==> src/rtl/scratchpad_mp_if.sv <==
`default_nettype none
// ============================================================================
// Module   : scratchpad_mp_if
// Brief    : Bus bundle for the multi-read-port scratchpad (control, reads, write).
// Revision : 1.0 - initial release
// ============================================================================
interface scratchpad_mp_if #(
  parameter int WIDTH       = 8,
  parameter int PARALLELISM = 1,
  parameter int HEIGHT      = 128,
  parameter int N_READ      = 2
);
  localparam int DW = PARALLELISM * WIDTH;
  localparam int AW = (HEIGHT > 1) ? $clog2(HEIGHT) : 1;

  logic                   CS;
  logic                   clear_req;
  logic                   busy;
  logic [N_READ*AW-1:0]   read_addr;
  logic [N_READ-1:0]      read_en;
  logic [N_READ*DW-1:0]   qout;
  logic [AW-1:0]          write_addr;
  logic                   write_en;
  logic [PARALLELISM-1:0] write_mask;
  logic [DW-1:0]          din;

  modport master (
    output CS, clear_req, read_addr, read_en, write_addr, write_en, write_mask, din,
    input  busy, qout
  );

  modport slave (
    input  CS, clear_req, read_addr, read_en, write_addr, write_en, write_mask, din,
    output busy, qout
  );
endinterface
`default_nettype wire

==> src/rtl/scratchpad_mp.sv <==
`default_nettype none
// ============================================================================
// Module   : scratchpad_mp
// Brief    : N-read/1-write scratchpad with lane masks, optional bypass, hold-last
//            read outputs and a hardware clear engine.
// Revision : 1.0 - initial release
// ============================================================================
module scratchpad_mp #(
  parameter int WIDTH          = 8,
  parameter int PARALLELISM    = 1,
  parameter int HEIGHT         = 128,
  parameter int N_READ         = 2,
  parameter int BYPASS         = 0,
  parameter int CLEAR_ON_RESET = 1
) (
  input  wire logic       clk,
  input  wire logic       rst,
  scratchpad_mp_if.slave  bus
);
  localparam int DW = PARALLELISM * WIDTH;
  localparam int AW = (HEIGHT > 1) ? $clog2(HEIGHT) : 1;
  localparam logic [AW:0]   c_HEIGHT = (AW+1)'(HEIGHT);
  localparam logic [AW-1:0] c_LAST   = AW'(HEIGHT - 1);

  localparam logic [0:0] S_READY = 1'b0;
  localparam logic [0:0] S_CLEAR = 1'b1;

  logic [0:0]          r_state;
  logic [0:0]          w_next;
  logic                w_busy;
  logic [AW-1:0]       r_clr_cnt;
  logic [DW-1:0]       r_mem [HEIGHT];
  logic                w_wr_valid;
  logic                w_wr;
  logic                w_enter_clear;
  logic [N_READ*DW-1:0] w_qout;

  always_ff @(posedge clk or posedge rst) begin
    if (rst) r_state <= (CLEAR_ON_RESET != 0) ? S_CLEAR : S_READY;
    else     r_state <= w_next;
  end

  always_comb begin
    w_next = r_state;
    case (r_state)
      S_READY: if (bus.clear_req)        w_next = S_CLEAR;
      S_CLEAR: if (r_clr_cnt == c_LAST)  w_next = S_READY;
      default:                           w_next = S_READY;
    endcase
  end

  always_comb begin
    w_busy = (r_state == S_CLEAR);
  end

  assign bus.busy      = w_busy;
  assign w_enter_clear = (r_state == S_READY) && bus.clear_req;
  assign w_wr_valid    = ({1'b0, bus.write_addr} < c_HEIGHT);
  assign w_wr          = !w_busy && bus.CS && bus.write_en && w_wr_valid;

  // Counter idles at 0 outside CLEAR so every clear (and reset) starts at word 0.
  always_ff @(posedge clk or posedge rst) begin
    if (rst)                                r_clr_cnt <= '0;
    else if (w_busy && r_clr_cnt != c_LAST) r_clr_cnt <= r_clr_cnt + AW'(1);
    else                                    r_clr_cnt <= '0;
  end

  always_ff @(posedge clk) begin
    if (w_busy) begin
      r_mem[r_clr_cnt] <= '0;
    end else if (w_wr) begin
      for (int k = 0; k < PARALLELISM; k++) begin
        if (bus.write_mask[k]) r_mem[bus.write_addr][k*WIDTH +: WIDTH] <= bus.din[k*WIDTH +: WIDTH];
      end
    end
  end

  for (genvar i = 0; i < N_READ; i++) begin : g_rd
    logic [AW-1:0] w_raddr;
    logic          w_rvalid;
    logic [DW-1:0] w_mem_q;
    logic [DW-1:0] w_rd;
    logic [DW-1:0] r_hold;

    assign w_raddr  = bus.read_addr[i*AW +: AW];
    assign w_rvalid = ({1'b0, w_raddr} < c_HEIGHT);
    assign w_mem_q  = (bus.CS && w_rvalid) ? r_mem[w_raddr] : '0;

    if (BYPASS != 0) begin : g_byp
      logic w_hit;
      assign w_hit = bus.CS && bus.write_en && w_wr_valid && (bus.write_addr == w_raddr);
      always_comb begin
        w_rd = w_mem_q;
        if (w_hit) begin
          for (int k = 0; k < PARALLELISM; k++) begin
            if (bus.write_mask[k]) w_rd[k*WIDTH +: WIDTH] = bus.din[k*WIDTH +: WIDTH];
          end
        end
      end
    end else begin : g_nobyp
      assign w_rd = w_mem_q;
    end

    always_ff @(posedge clk or posedge rst) begin
      if (rst)                             r_hold <= '0;
      else if (w_enter_clear)              r_hold <= '0;
      else if (!w_busy && bus.read_en[i])  r_hold <= w_rd;
    end

    assign w_qout[i*DW +: DW] = (rst || w_busy) ? '0 : (bus.read_en[i] ? w_rd : r_hold);
  end

  assign bus.qout = w_qout;
endmodule
`default_nettype wire
==> src/flat_wrapper.sv <==
// flat-port wrapper written by rule: the top's interface ports become plain ports
module scratchpad_mp_flat 
#(
  parameter int WIDTH          = 8,
  parameter int PARALLELISM    = 1,
  parameter int HEIGHT         = 128,
  parameter int N_READ         = 2,
  parameter int BYPASS         = 0,
  parameter int CLEAR_ON_RESET = 1
)
  (clk, rst, bus_CS, bus_clear_req, bus_read_addr, bus_read_en, bus_write_addr, bus_write_en, bus_write_mask, bus_din, bus_busy, bus_qout);
  scratchpad_mp_if #(.WIDTH(WIDTH), .PARALLELISM(PARALLELISM), .HEIGHT(HEIGHT), .N_READ(N_READ)) bus_i ();
  input  wire logic clk;
  input  wire logic rst;
  input wire logic [$bits(bus_i.CS)-1:0] bus_CS;
  input wire logic [$bits(bus_i.clear_req)-1:0] bus_clear_req;
  input wire logic [$bits(bus_i.read_addr)-1:0] bus_read_addr;
  input wire logic [$bits(bus_i.read_en)-1:0] bus_read_en;
  input wire logic [$bits(bus_i.write_addr)-1:0] bus_write_addr;
  input wire logic [$bits(bus_i.write_en)-1:0] bus_write_en;
  input wire logic [$bits(bus_i.write_mask)-1:0] bus_write_mask;
  input wire logic [$bits(bus_i.din)-1:0] bus_din;
  output wire logic [$bits(bus_i.busy)-1:0] bus_busy;
  output wire logic [$bits(bus_i.qout)-1:0] bus_qout;
  assign bus_i.CS = bus_CS;
  assign bus_i.clear_req = bus_clear_req;
  assign bus_i.read_addr = bus_read_addr;
  assign bus_i.read_en = bus_read_en;
  assign bus_i.write_addr = bus_write_addr;
  assign bus_i.write_en = bus_write_en;
  assign bus_i.write_mask = bus_write_mask;
  assign bus_i.din = bus_din;
  assign bus_busy = bus_i.busy;
  assign bus_qout = bus_i.qout;
  scratchpad_mp #(.WIDTH(WIDTH), .PARALLELISM(PARALLELISM), .HEIGHT(HEIGHT), .N_READ(N_READ), .BYPASS(BYPASS), .CLEAR_ON_RESET(CLEAR_ON_RESET)) u_core (.clk(clk), .rst(rst), .bus(bus_i));
endmodule
==> config.mk <==
export PLATFORM = asap7
export DESIGN_NAME = scratchpad_mp_flat
export DESIGN_NICKNAME = d
export VERILOG_FILES = /design/src/rtl/scratchpad_mp_if.sv /design/src/rtl/scratchpad_mp.sv /design/src/flat_wrapper.sv
export SDC_FILE = /design/constraint.sdc
export NUM_CORES = 1
export LEC_CHECK = 0
export BUFFER_PORTS_ARGS = -buffer_cell BUFx2_ASAP7_75t_R
export CAP_MARGIN = 15
export CORE_UTILIZATION = 43
export CORNER = BC
export CTS_BUF_LIST = BUFx8_ASAP7_75t_R
export DETAILED_ROUTE_END_ITERATION = 16
export GPL_ROUTABILITY_DRIVEN = 0
export PLACE_DENSITY = 0.7
export RECOVER_POWER = 100
export SYNTH_ARGS = -nofsm -noshare
export SYNTH_HDL_FRONTEND = slang
export SYNTH_SLANG_ARGS = --single-unit
==> constraint.sdc <==
# times in ps, capacitances in fF
create_clock -name clk -period 460 [get_ports clk]
set_input_delay 23 -clock clk [delete_from_list [all_inputs] [get_ports clk]]
set_output_delay 23 -clock clk [all_outputs]
set_load 2 [all_outputs]
# Word level (Yosys, flattened, before mapping)
# Memory sizes are Yosys's and may differ from the RTL's.
# Index checks and enable logic that the tools add are counted.
# totals
elab_cells	43
ram_bits	1024
memories	1
out_inout_bits	17
register_bits	24
in_bits	37
# memory_table
name	words	width	read_ports	rd_clocked_by_memory_dff	write_ports	line	text
u_core.r_mem	128	8	2	0	1	scratchpad_mp.sv:32	logic [DW-1:0] r_mem [HEIGHT];
# classes
addsub	1
bitwise_logic	1
n_reduce_logical	11
muxes	23
eq_ne	2
# ops
op	n
2-to-1 mux 8 bit	11
2-to-1 mux 7 bit	2
2-to-1 mux 1 bit	9
OR reduction 8 bit	1
adder 7 x 1 -> 7 bit (second input constant)	1
== test 7 bit (second input constant)	1
!= test 7 bit (second input constant)	1
logical AND 1 bit	6
nonzero test 2 bit	2
case mux 1 bit (2 select lines)	1
logical NOT 1 bit	1
logical OR 1 bit	1
inverter 1 bit	1

# Logic depth before layout (Yosys ltp)
# Gate-level depths: netlist of run 1.
# depth
word_depth	8
depth_mapped	11
ltp_nobuf	7

# Worst setup path after synthesis of run 1
# OpenSTA, ideal clock, no wires.
# synth_timing
kind	reg2reg
from	reg u_core.r_state (netlist: u_core.bus.busy)
to	mem u_core.r_mem[11][6] (netlist bit)
arrival_time_ps	252.2
slack_ps	192.8
stages_incl_launch_ff	11
setup_time_ps	15.0
path_buffers	3
path_cell_list	DFFASRHQNx1 -> BUFx6f -> AND4x1 -> BUFx6f -> OR3x1 -> OAI21x1 -> NAND2x2 -> NOR2x2 -> BUFx4f -> NOR2x1 -> AO21x2
# synth_between
elab_chain_cells	8
word_cells_on_any_way	12
# synth_rtl
item	line	text
start: declaration	scratchpad_mp.sv:28	logic [0:0] r_state;
start signal: assignment	scratchpad_mp.sv:39	if (rst) r_state <= (CLEAR_ON_RESET != 0) ? S_CLEAR : S_READY;
start signal: assignment	scratchpad_mp.sv:40	else r_state <= w_next;
logical NOT 1 bit	scratchpad_mp.sv:59	assign w_wr = !w_busy && bus.CS && bus.write_en && w_wr_valid;
logical AND 1 bit (2 in a row)	scratchpad_mp.sv:59	
2-to-1 mux 1 bit	scratchpad_mp.sv:71	end else if (w_wr) begin
2-to-1 mux 1 bit	scratchpad_mp.sv:69	if (w_busy) begin
2-to-1 mux 1 bit (implied by the code)	scratchpad_mp.sv:73	if (bus.write_mask[k]) r_mem[bus.write_addr][k*WIDTH +: WIDTH] <= bus.din[k*WIDTH +: WIDTH];
OR reduction 8 bit (no line)	-	
2-to-1 mux 8 bit (no line), or another cell as far along	-	
end: declaration	scratchpad_mp.sv:32	
# Several ways; a longest one is shown, not always the timed one.

# Worst setup path in the final report of run 1
# layout_timing
from	reg u_core.r_state (netlist: u_core.bus.busy)
to	mem u_core.r_mem[22][1] (netlist bit)
# The elaborated chain is that of the path after synthesis.

==> results of run 1 <==
-- worst min-delay path, delay by kind of cell --
family / cells / cell delay (ps)
AOI/OAI and AO/OA: 1 / 31
and+or+nand+nor: 1 / 26
buffers and inverters: 1 / 12
-- stage by stage --
stage | hold slack (ps) | setup WS, ps | cells
final | 10.6 | 25.5 | 7612
after floorplan | 25.3 | 193 | 7355
after detailed placement | 40.3 | 66.3 | 7352
after global placement | 40.2 | 67.3 | 7352
after CTS | 1.27 | 66.2 | 7612
after global routing | 3.21 | 22.6 | 7612
-- cells by family after synthesis --
family,after synthesis,synth area share
other,1,0.0000491
XOR/XNOR,3,0.000540
AO/OA/AOI/OAI,2717,0.324
AND/OR/NAND/NOR,2384,0.242
flip-flops,1048,0.345
buffers and inverters,1179,0.0886
-- worst paths after layout --
| path | endpoint | cells after the start |
|---|---|---|
| hold reg to reg | u_core.g_rd[1].r_hold[7] | 2 |
| min in group asynchronous | u_core.bus.busy | 8 |
| setup reg to reg | u_core.r_mem[22][1] | 8 |
| max in group asynchronous | u_core.g_rd[1].r_hold[3] | 9 |
| hold / removal | u_core.r_mem[103][6] | 3 |
| setup / recovery | u_core.r_mem[22][1] | 8 |
-- placed cells by master (no fill, tap or decap), types with 58 or more instances in the layout --
cell type and n:
NOR2x1 1399, AO21x1 1387, DFFHQNx1 1024, NAND2x1 683, OA211x2 673, INVx1 562
OA21x2 220, BUFx8 148, AO221x1 146, BUFx2 117, BUFx3 102, OR2x2 100
AND2x2 70, OA221x2 60, OAI21x1 58
-- what timing repair did --
item	CTS	global route
endpoints found under the hold margin	246	0
hold buffers	42	0
setup buffers	0	0
-- layout make-up --
| type | instances | area [um2] | area share |
|---|---|---|---|
| Multi-Input combinational cell | 5104 | 499 | 0.556 |
| Sequential cell | 1048 | 308 | 0.342 |
| Clock buffer | 146 | 25.5 | 0.0284 |
| Timing Repair Buffer | 269 | 24.8 | 0.0276 |
| Inverter | 528 | 23.2 | 0.0258 |
| Tap cell | 421 | 12.3 | 0.0137 |
| Clock inverter | 72 | 4.68 | 0.00521 |
| Tie cell | 24 | 1.05 | 0.00117 |
-- registers in the layout, indices dropped and copies added (netlist names) --
register	cells
u_core.g_rd.r_hold	16
u_core.r_mem	1024
u_core.bus.busy	1
u_core.r_clr_cnt	7
-- power breakdown --
| part | total (uW) | switching, uW | internal (uW) | leakage [uW] |
|---|---|---|---|---|
| combinational | 2930 | 1400 | 1530 | 0.395 |
| sequential | 5140 | 619 | 4520 | 0.136 |
| clock | 2810 | 1330 | 1480 | 0.0244 |
-- routing by layer --
layer	part of all wire	wire length (um)
M2	0.35	8890
M3	0.46	11600
M4	0.15	3880
M5	0.028	710
M6	0.00064	16
M7	0.00036	9
==> results.json, run 1 <==
{
  "outcome": "complete, no violations",
  "cp-end-kind": "register",
  "synth-seq-cells": 1048,
  "postPlaceCellArea_um2": 871,
  "post-route-min-period_ps": 434,
  "final_area_um2": 899,
  "synth_cells": 7332,
  "power.density_nw_per_um2": 12100,
  "rsz0062_at_grt": "false",
  "nets": 7131,
  "leakage_uw": 0.556,
  "via_per_inst": 8.91,
  "cp-start-kind": "register",
  "yosysTopAreaCellShare": 0.335,
  "first_pass_iters": 5,
  "max-clock-path-buffers": 3,
  "period_share": 0.944,
  "grt_overflow": 0,
  "cpPeakStageDelay_ps": 66,
  "die_w_um": 47.5,
  "initial_core_util": 0.432,
  "vias": 67855,
  "relSlewSlack": 0.117,
  "clock-root-buffer": "BUFx8",
  "reg2reg_from": "u_core.bus.busy",
  "die_area_um2": 2260,
  "async_reset_ff_frac": 0.0229,
  "clock-skew-final_ps": 8.94,
  "clock_sinks": 1048,
  "crit_start": "u_core.bus.busy",
  "syn_to_final_growth_pct": 0.909,
  "htree_levels": 3,
  "max_clock_freq_mhz": 2300,
  "io_pins": 54,
  "hold_viol": 0,
  "grt_pass1_wl_um": 35600,
  "ys_types": 38,
  "tns_ps": 0,
  "maxCapViolCount": 0,
  "fill_cells": 9826,
  "drc": 0,
  "io_buffers": 53,
  "crit_buf_inv": 2,
  "power_uw": 10900,
  "routed_wl_um": 25100,
  "m3_usage": 0.249,
  "avgRoutedWirePerCell_um": 3.30,
  "fp.dieH_um": 47.5,
  "yosys_most_used_dff": "DFFHQNx1",
  "netlist_area_um2": 891,
  "synthTopCellsByArea": "DFFHQNx1 34%, AO21x1 14%, NOR2x1 13%, OA211x2 8.8%, NAND2x1 6.6%",
  "diodes": 0,
  "cp.required_ps": 533,
  "clk_pin_slew_ps": 13,
  "crit_family": "simple AND/OR/NAND/NOR gates",
  "grt_util_m4": 0.0451,
  "synthTopCellsByCount": "1383 x AO21x1, 1331 x NOR2x1, 1024 x DFFHQNx1",
  "clock_latency_ps": 85,
  "track_usage": 0.128,
  "setup_viol": 0,
  "coreArea_um2": 2060,
  "critical_path_class": "register to register",
  "ir_worst_vdd_mv": 4.05,
  "ant_nets": 0,
  "cts_tree": "built",
  "final_util": 0.436,
  "worst-path-max-fanout": 16,
  "use_m2": 0.303,
  "first_global_vias": 56455,
  "top_usage_layer": "M2",
  "reg2reg_slack_ps": 26,
  "hold_path_class": "input port to register",
  "slew_viol_final": 0,
  "grt_max_degree": 80,
  "final_layout_size_suffix_gt1_frac": 0.241,
  "std_cell_rows": 168,
  "synth_largest_area_cell": "DFFHQNx1",
  "yosysMostFrequentCell": "AO21x1",
  "cp_cell_sequence": "INVx1 -> OR4x1 -> AO21x1 -> NAND2x1 -> BUFx3 -> NOR2x1 -> NOR2x1 -> AO21x1",
  "worstMarginPinSlew_ps": 283,
  "numCtsBuffers": 119,
  "synth_seq_area_share": 0.345,
  "hpwl_um": 16500,
  "worstPathArrival_ps": 507,
  "slowest_stage": "NAND2x1",
  "drt_iter0_markers": 2162,
  "min_from": "bus_din[6]",
  "yosys_warnings": 1,
  "syn_area_per_cell_um2": 0.121,
  "cts_resized": 0
}
Power figures use the tool's default switching activity.
==> run 2: changes to the inputs <==
- CORE_UTILIZATION: 43 -> 40
- PLACE_DENSITY: 0.7 -> 0.67
==> run 2 against run 1 <==
  * Via count fell by 0.84%
  * Largest cell class unchanged
  * Sequential share of layout area barely moved
  * Utilization fell by 3.0 points
  * Fmax fell by 3.2%
==> results.json, run 2 (synthesis results as in run 1) <==
{
  "crit_path_frequent_cell": "BUFx2",
  "ant_nets": 0,
  "first_global_vias": 56638,
  "cts_setup_buffers": 0,
  "first_pass_iters": 5,
  "cp.required_ps": 437,
  "cpPeakStageDelay_ps": 68,
  "avgRoutedWirePerCell_um": 3.31,
  "grt_overflow": 0,
  "io_pins": 54,
  "numCtsBuffers": 119,
  "drc": 0,
  "worstPathArrival_ps": 426,
  "power.density_nw_per_um2": 12100,
  "maxCapViolCount": 0,
  "setup_viol": 0,
  "clock-skew-final_ps": 8.14,
  "final_layout_size_suffix_gt1_frac": 0.239,
  "outcome": "complete, no violations",
  "die_w_um": 49.2,
  "largest_reg_flops": 1024,
  "post-route-min-period_ps": 449,
  "clock_sinks": 1048,
  "post-place-ws_ps": 53.8,
  "diodes": 0,
  "period_share": 0.976,
  "coreArea_um2": 2210,
  "reg_top3": "u_core.r_mem: 1024 flops, u_core.g_rd.r_hold: 16 flops, u_core.r_clr_cnt: 7 flops",
  "max_clock_freq_mhz": 2230,
  "fp.dieH_um": 49.2,
  "syn_to_final_growth_pct": 0.825,
  "leakage_uw": 0.555,
  "cp-start-kind": "input port",
  "hold_viol": 0,
  "tns_ps": 0,
  "top_register": "u_core.r_mem",
  "cts_resized": 0,
  "worst-path-max-fanout": 28,
  "layout_common_cells": "1405 x NOR2x1, 1387 x AO21x1, 1024 x DFFHQNx1, 685 x NAND2x1, 673 x OA211x2",
  "htree_levels": 3,
  "clk_pin_slew_ps": 13,
  "relSlewSlack": 0.217,
  "final_cells": 7629,
  "ir_worst_vdd_mv": 4.49,
  "grt_max_degree": 118,
  "die_area_um2": 2420,
  "cp_cell_sequence": "BUFx2 -> BUFx3 -> NOR2x1 -> BUFx2 -> OA211x2 -> OR4x1 -> AO21x1 -> AO222x2 -> AO21x1 -> BUFx2",
  "hpwl_um": 16600,
  "drt_iter0_markers": 1777,
  "clock_latency_ps": 84,
  "cp-end-kind": "primary output",
  "slowest_stage": "NOR2x1",
  "vias": 67286,
  "dpl.cell_count": 7365,
  "cts_tree": "built",
  "track_usage": 0.119,
  "initial_core_util": 0.402,
  "rsz0062_at_grt": "false",
  "layout_commonest_cell": "NOR2x1",
  "io_buffers": 53,
  "critical_path_class": "input port to primary output",
  "slew_viol_final": 0,
  "crit_family": "buffers and inverters",
  "via_per_inst": 8.82,
  "setup_slack_ps": 11.0,
  "clock-root-buffer": "BUFx8",
  "crit_buf_inv": 4,
  "hold_path_class": "input port to register",
  "worstMarginPinSlew_ps": 251,
  "routed_wl_um": 25200,
  "max-clock-path-buffers": 3,
  "std_cell_rows": 174,
  "grt_pass1_wl_um": 35400,
  "nets": 7133
}
[run 2: cell count changes in the layout (fill, tap and decap cells not counted), moves of 2 or more]
cell	before	now
BUFx3	102	109
INVx2	23	20
INVx1	562	567
NOR2x2	13	7
NOR2x1	1399	1405
BUFx6f	48	42
NAND2x1	683	685
NAND2x2	8	6
BUFx8	148	146
[run 2: layout make-up]
cell class                      count  area (um2)
Timing Repair Buffer              271        24.7
Tie cell                           24        1.05
Tap cell                          436        12.7
Fill cell                       10488        1320
Multi-Input combinational cell   5104         499
Clock inverter                     74        4.46
Sequential cell                  1048         308
Inverter                          528        23.2
Clock buffer                      144        25.2
[run 2: tightest hold or removal path, cell delays in order]
cell and delay, ps:
BUFx2 13, BUFx2 16, AND3x1 17, AO222x2 25
AO22x1 18
[run 2: report_power, final]
group | leakage, uW | switching (uW) | internal, uW
registers | 0.136 | 609 | 4520
logic | 0.395 | 1400 | 1540
clock network | 0.0241 | 1320 | 1460
total | 0.555 | 3330 | 7510
[run 2: metal layers]
| layer | wire length, um | vias to the layer above | GRT usage | share of wire |
|---|---|---|---|---|
| M1 | - | 24622 | - | - |
| M3 | 12000 | 5266 | 0.243 | 0.48 |
| M7 | 3 | - | 0 | 0.00012 |
| M2 | 8770 | 36909 | 0.271 | 0.35 |
| M5 | 763 | 17 | 0.0251 | 0.030 |
| M6 | 16 | 3 | 0 | 0.00063 |
| M4 | 3640 | 469 | 0.0417 | 0.14 |
[run 2: repair_timing]
item,4_1_cts,5_1_grt
hold buffers,46,0
setup endpoints to repair,0,0
endpoints found under the hold margin,113,0
[run 2: path summary, 6_finish.rpt]
kind	from	slack, ps	cells past startpoint	endpoint
setup / recovery	bus_read_addr[2]	11	10	bus_qout[3]
hold / removal	bus_read_addr[13]	17	5	u_core.g_rd[1].r_hold[6]
setup reg to reg	u_core.bus.busy	24	9	u_core.r_mem[9][6]
hold reg to reg	u_core.g_rd[0].r_hold[7]	48	2	u_core.g_rd[0].r_hold[7]
max in group asynchronous	rst	379	9	u_core.g_rd[1].r_hold[4]
min in group asynchronous	rst	18	8	u_core.bus.busy
[run 2: through the flow]
step | hold slack [ps] | util | instance area (um2) | power, uW
after floorplan | 25.3 | - | 892 | 7820
after global placement | 39.3 | 0.393 | 871 | 8160
after detailed placement | 38.6 | 0.393 | 871 | 8180
after CTS | 0.746 | 0.408 | 904 | 10900
after global routing | 7.88 | 0.405 | 898 | 11100
final | 16.5 | 0.405 | 898 | 10800
==> run 3: changes to the inputs <==
- CTS_BUF_LIST: BUFx8_ASAP7_75t_R -> BUFx4_ASAP7_75t_R BUFx8_ASAP7_75t_R BUFx16f_ASAP7_75t_R
==> run 3 against run 2 <==
  * Register-to-register slack worse by 6 ps
  * Fmax down 0.42%
  * Global-route usage down 0.14 points
  * Final area down 0.64%
  * Clock power is 3% lower
  * Combinational power is essentially flat
  * Via count fell by 1.1%
  * Die area stayed put
  * Sequential power hardly changed
  * Non-clock buffer count down 24
==> results.json, run 3 (synthesis results as in run 1) <==
{
  "reg2reg_from": "u_core.bus.busy",
  "tns_ps": 0,
  "fill_cells": 10411,
  "clock-skew-final_ps": 12.3,
  "layout_common_cells": "1390 x AO21x1, 1388 x NOR2x1, 1024 x DFFHQNx1, 684 x NAND2x1, 673 x OA211x2",
  "worst-path-max-fanout": 28,
  "numCtsBuffers": 55,
  "worstPathArrival_ps": 428,
  "die_area_um2": 2420,
  "post-route-min-period_ps": 451,
  "relSlewSlack": 0.125,
  "cp.required_ps": 437,
  "crit_family": "compound AO/OA/AOI/OAI gates",
  "htree_levels": 2,
  "crit_path_frequent_cell": "BUFx2",
  "layout_commonest_cell": "AO21x1",
  "drt_iter0_markers": 1692,
  "hpwl_um": 16600,
  "final_cells": 7490,
  "track_usage": 0.118,
  "cts_tree": "built",
  "rsz0062_at_grt": "false",
  "leakage_uw": 0.554,
  "slew_viol_final": 0,
  "power.density_nw_per_um2": 12100,
  "dpl.cell_count": 7365,
  "cts_resized": 0,
  "max_clock_freq_mhz": 2220,
  "final_layout_size_suffix_gt1_frac": 0.232,
  "die_w_um": 49.2,
  "io_buffers": 53,
  "crit_buf_inv": 4,
  "avgRoutedWirePerCell_um": 3.34,
  "setup_viol": 0,
  "largest_reg_flops": 1024,
  "ir_worst_vdd_mv": 5.68,
  "grt_max_degree": 118,
  "critical_path_class": "input port to primary output",
  "grt_overflow": 0,
  "coreArea_um2": 2210,
  "maxCapViolCount": 0,
  "cts_setup_buffers": 0,
  "std_cell_rows": 174,
  "cp-start-kind": "input port",
  "vias": 66577,
  "grt_pass1_wl_um": 35100,
  "ant_nets": 0,
  "first_global_vias": 55948,
  "hold_path_class": "input port to asynchronous set/reset pin",
  "syn_to_final_growth_pct": 0.177,
  "worstMarginPinSlew_ps": 280,
  "cp_cell_sequence": "BUFx2 -> BUFx3 -> NOR2x1 -> BUFx2 -> OA211x2 -> OR4x1 -> AO21x1 -> AO222x2 -> AO21x1 -> BUFx2",
  "max-clock-path-buffers": 3,
  "outcome": "complete, no violations",
  "diodes": 0,
  "clock_sinks": 1048,
  "first_pass_iters": 5,
  "nets": 7045,
  "initial_core_util": 0.402,
  "cpPeakStageDelay_ps": 65,
  "reg2reg_slack_ps": 19,
  "fp.dieH_um": 49.2,
  "drc": 0,
  "routed_wl_um": 25000,
  "io_pins": 54,
  "hold_viol": 0,
  "cp-end-kind": "primary output",
  "top_register": "u_core.r_mem",
  "clock-root-buffer": "BUFx16f",
  "period_share": 0.980,
  "reg2regPathDepth": 7,
  "slowest_stage": "NOR2x1",
  "r2r-end": "u_core.r_mem[9][6]",
  "clk_pin_slew_ps": 14,
  "reg_top3": "u_core.r_mem: 1024 flops, u_core.g_rd.r_hold: 16 flops, u_core.r_clr_cnt: 7 flops",
  "via_per_inst": 8.89,
  "clock_latency_ps": 80
}
-- run 3: cell count changes in the layout (fill, tap and decap cells not counted), moves of 3 or more --
cell	before	now
BUFx8	146	19
BUFx4	0	9
BUFx16f	0	59
INVx4	4	0
BUFx2	117	93
INVx1	567	523
AO21x2	49	46
INVx2	20	11
NOR2x1	1405	1388
AO21x1	1387	1390
NOR2x2	7	24
-- run 3: worst max path at each step --
stage                startpoint                   to  slack [ps]  cells after the start
4_1_cts        bus_read_addr[8]         bus_qout[12]          47                     10
3_3_place_gp   bus_read_addr[8]         bus_qout[12]          57                     10
2_1_floorplan   u_core.bus.busy  u_core.r_mem[11][6]         193                     10
6_report       bus_read_addr[2]          bus_qout[3]           9                     10
5_1_grt        bus_read_addr[2]          bus_qout[3]          13                     10
3_5_place_dp   bus_read_addr[8]         bus_qout[12]          54                     10
-- run 3: report_power, final --
part	total, uW	internal, uW	leakage (uW)	switching, uW
registers	5120	4510	0.136	609
clock network	2690	1410	0.0235	1280
logic	2950	1540	0.394	1410
total	10800	7450	0.554	3310
-- run 3: cell type report --
class,count,area [um2],area share
flip-flops and latches,1048,308,0.345
well taps,436,12.7,0.0142
clock buffers,85,22.8,0.0256
tie cells,24,1.05,0.00118
clock inverters,18,1.82,0.00204
multi-input cells,5104,500,0.560
inverters,528,23.2,0.0260
repair buffers,247,22.9,0.0257
-- run 3: tightest hold or removal path, delay by kind of cell --
| kind | cells | cell delay, ps |
|---|---|---|
| buffers and inverters | 4 | 91 |
-- run 3: layer usage --
layer  global-route usage  up-vias  wire length, um
M7                      0        -                0
M6                      0        0                0
M5                 0.0214        2              693
M4                 0.0392      381             3450
M3                  0.242     5104            12100
M2                  0.270    36695             8800
M1                      -    24395                -
-- run 3: per-stage QoR --
step	hold WS (ps)	util	cell area (um2)	power [uW]	worst slack, ps
after global placement	39.3	0.393	871	8160	56.8
final	9.16	0.403	892	10800	9.14
after detailed placement	38.6	0.393	871	8180	53.8
after CTS	1.42	0.405	897	10800	46.5
after floorplan	25.3	-	892	7820	193
after global routing	9.48	0.403	892	11000	13.2
-- run 3: timing repair --
action	CTS	global route
endpoints found under the setup margin	0	0
hold buffers	22	0
endpoints found under the hold margin	55	0
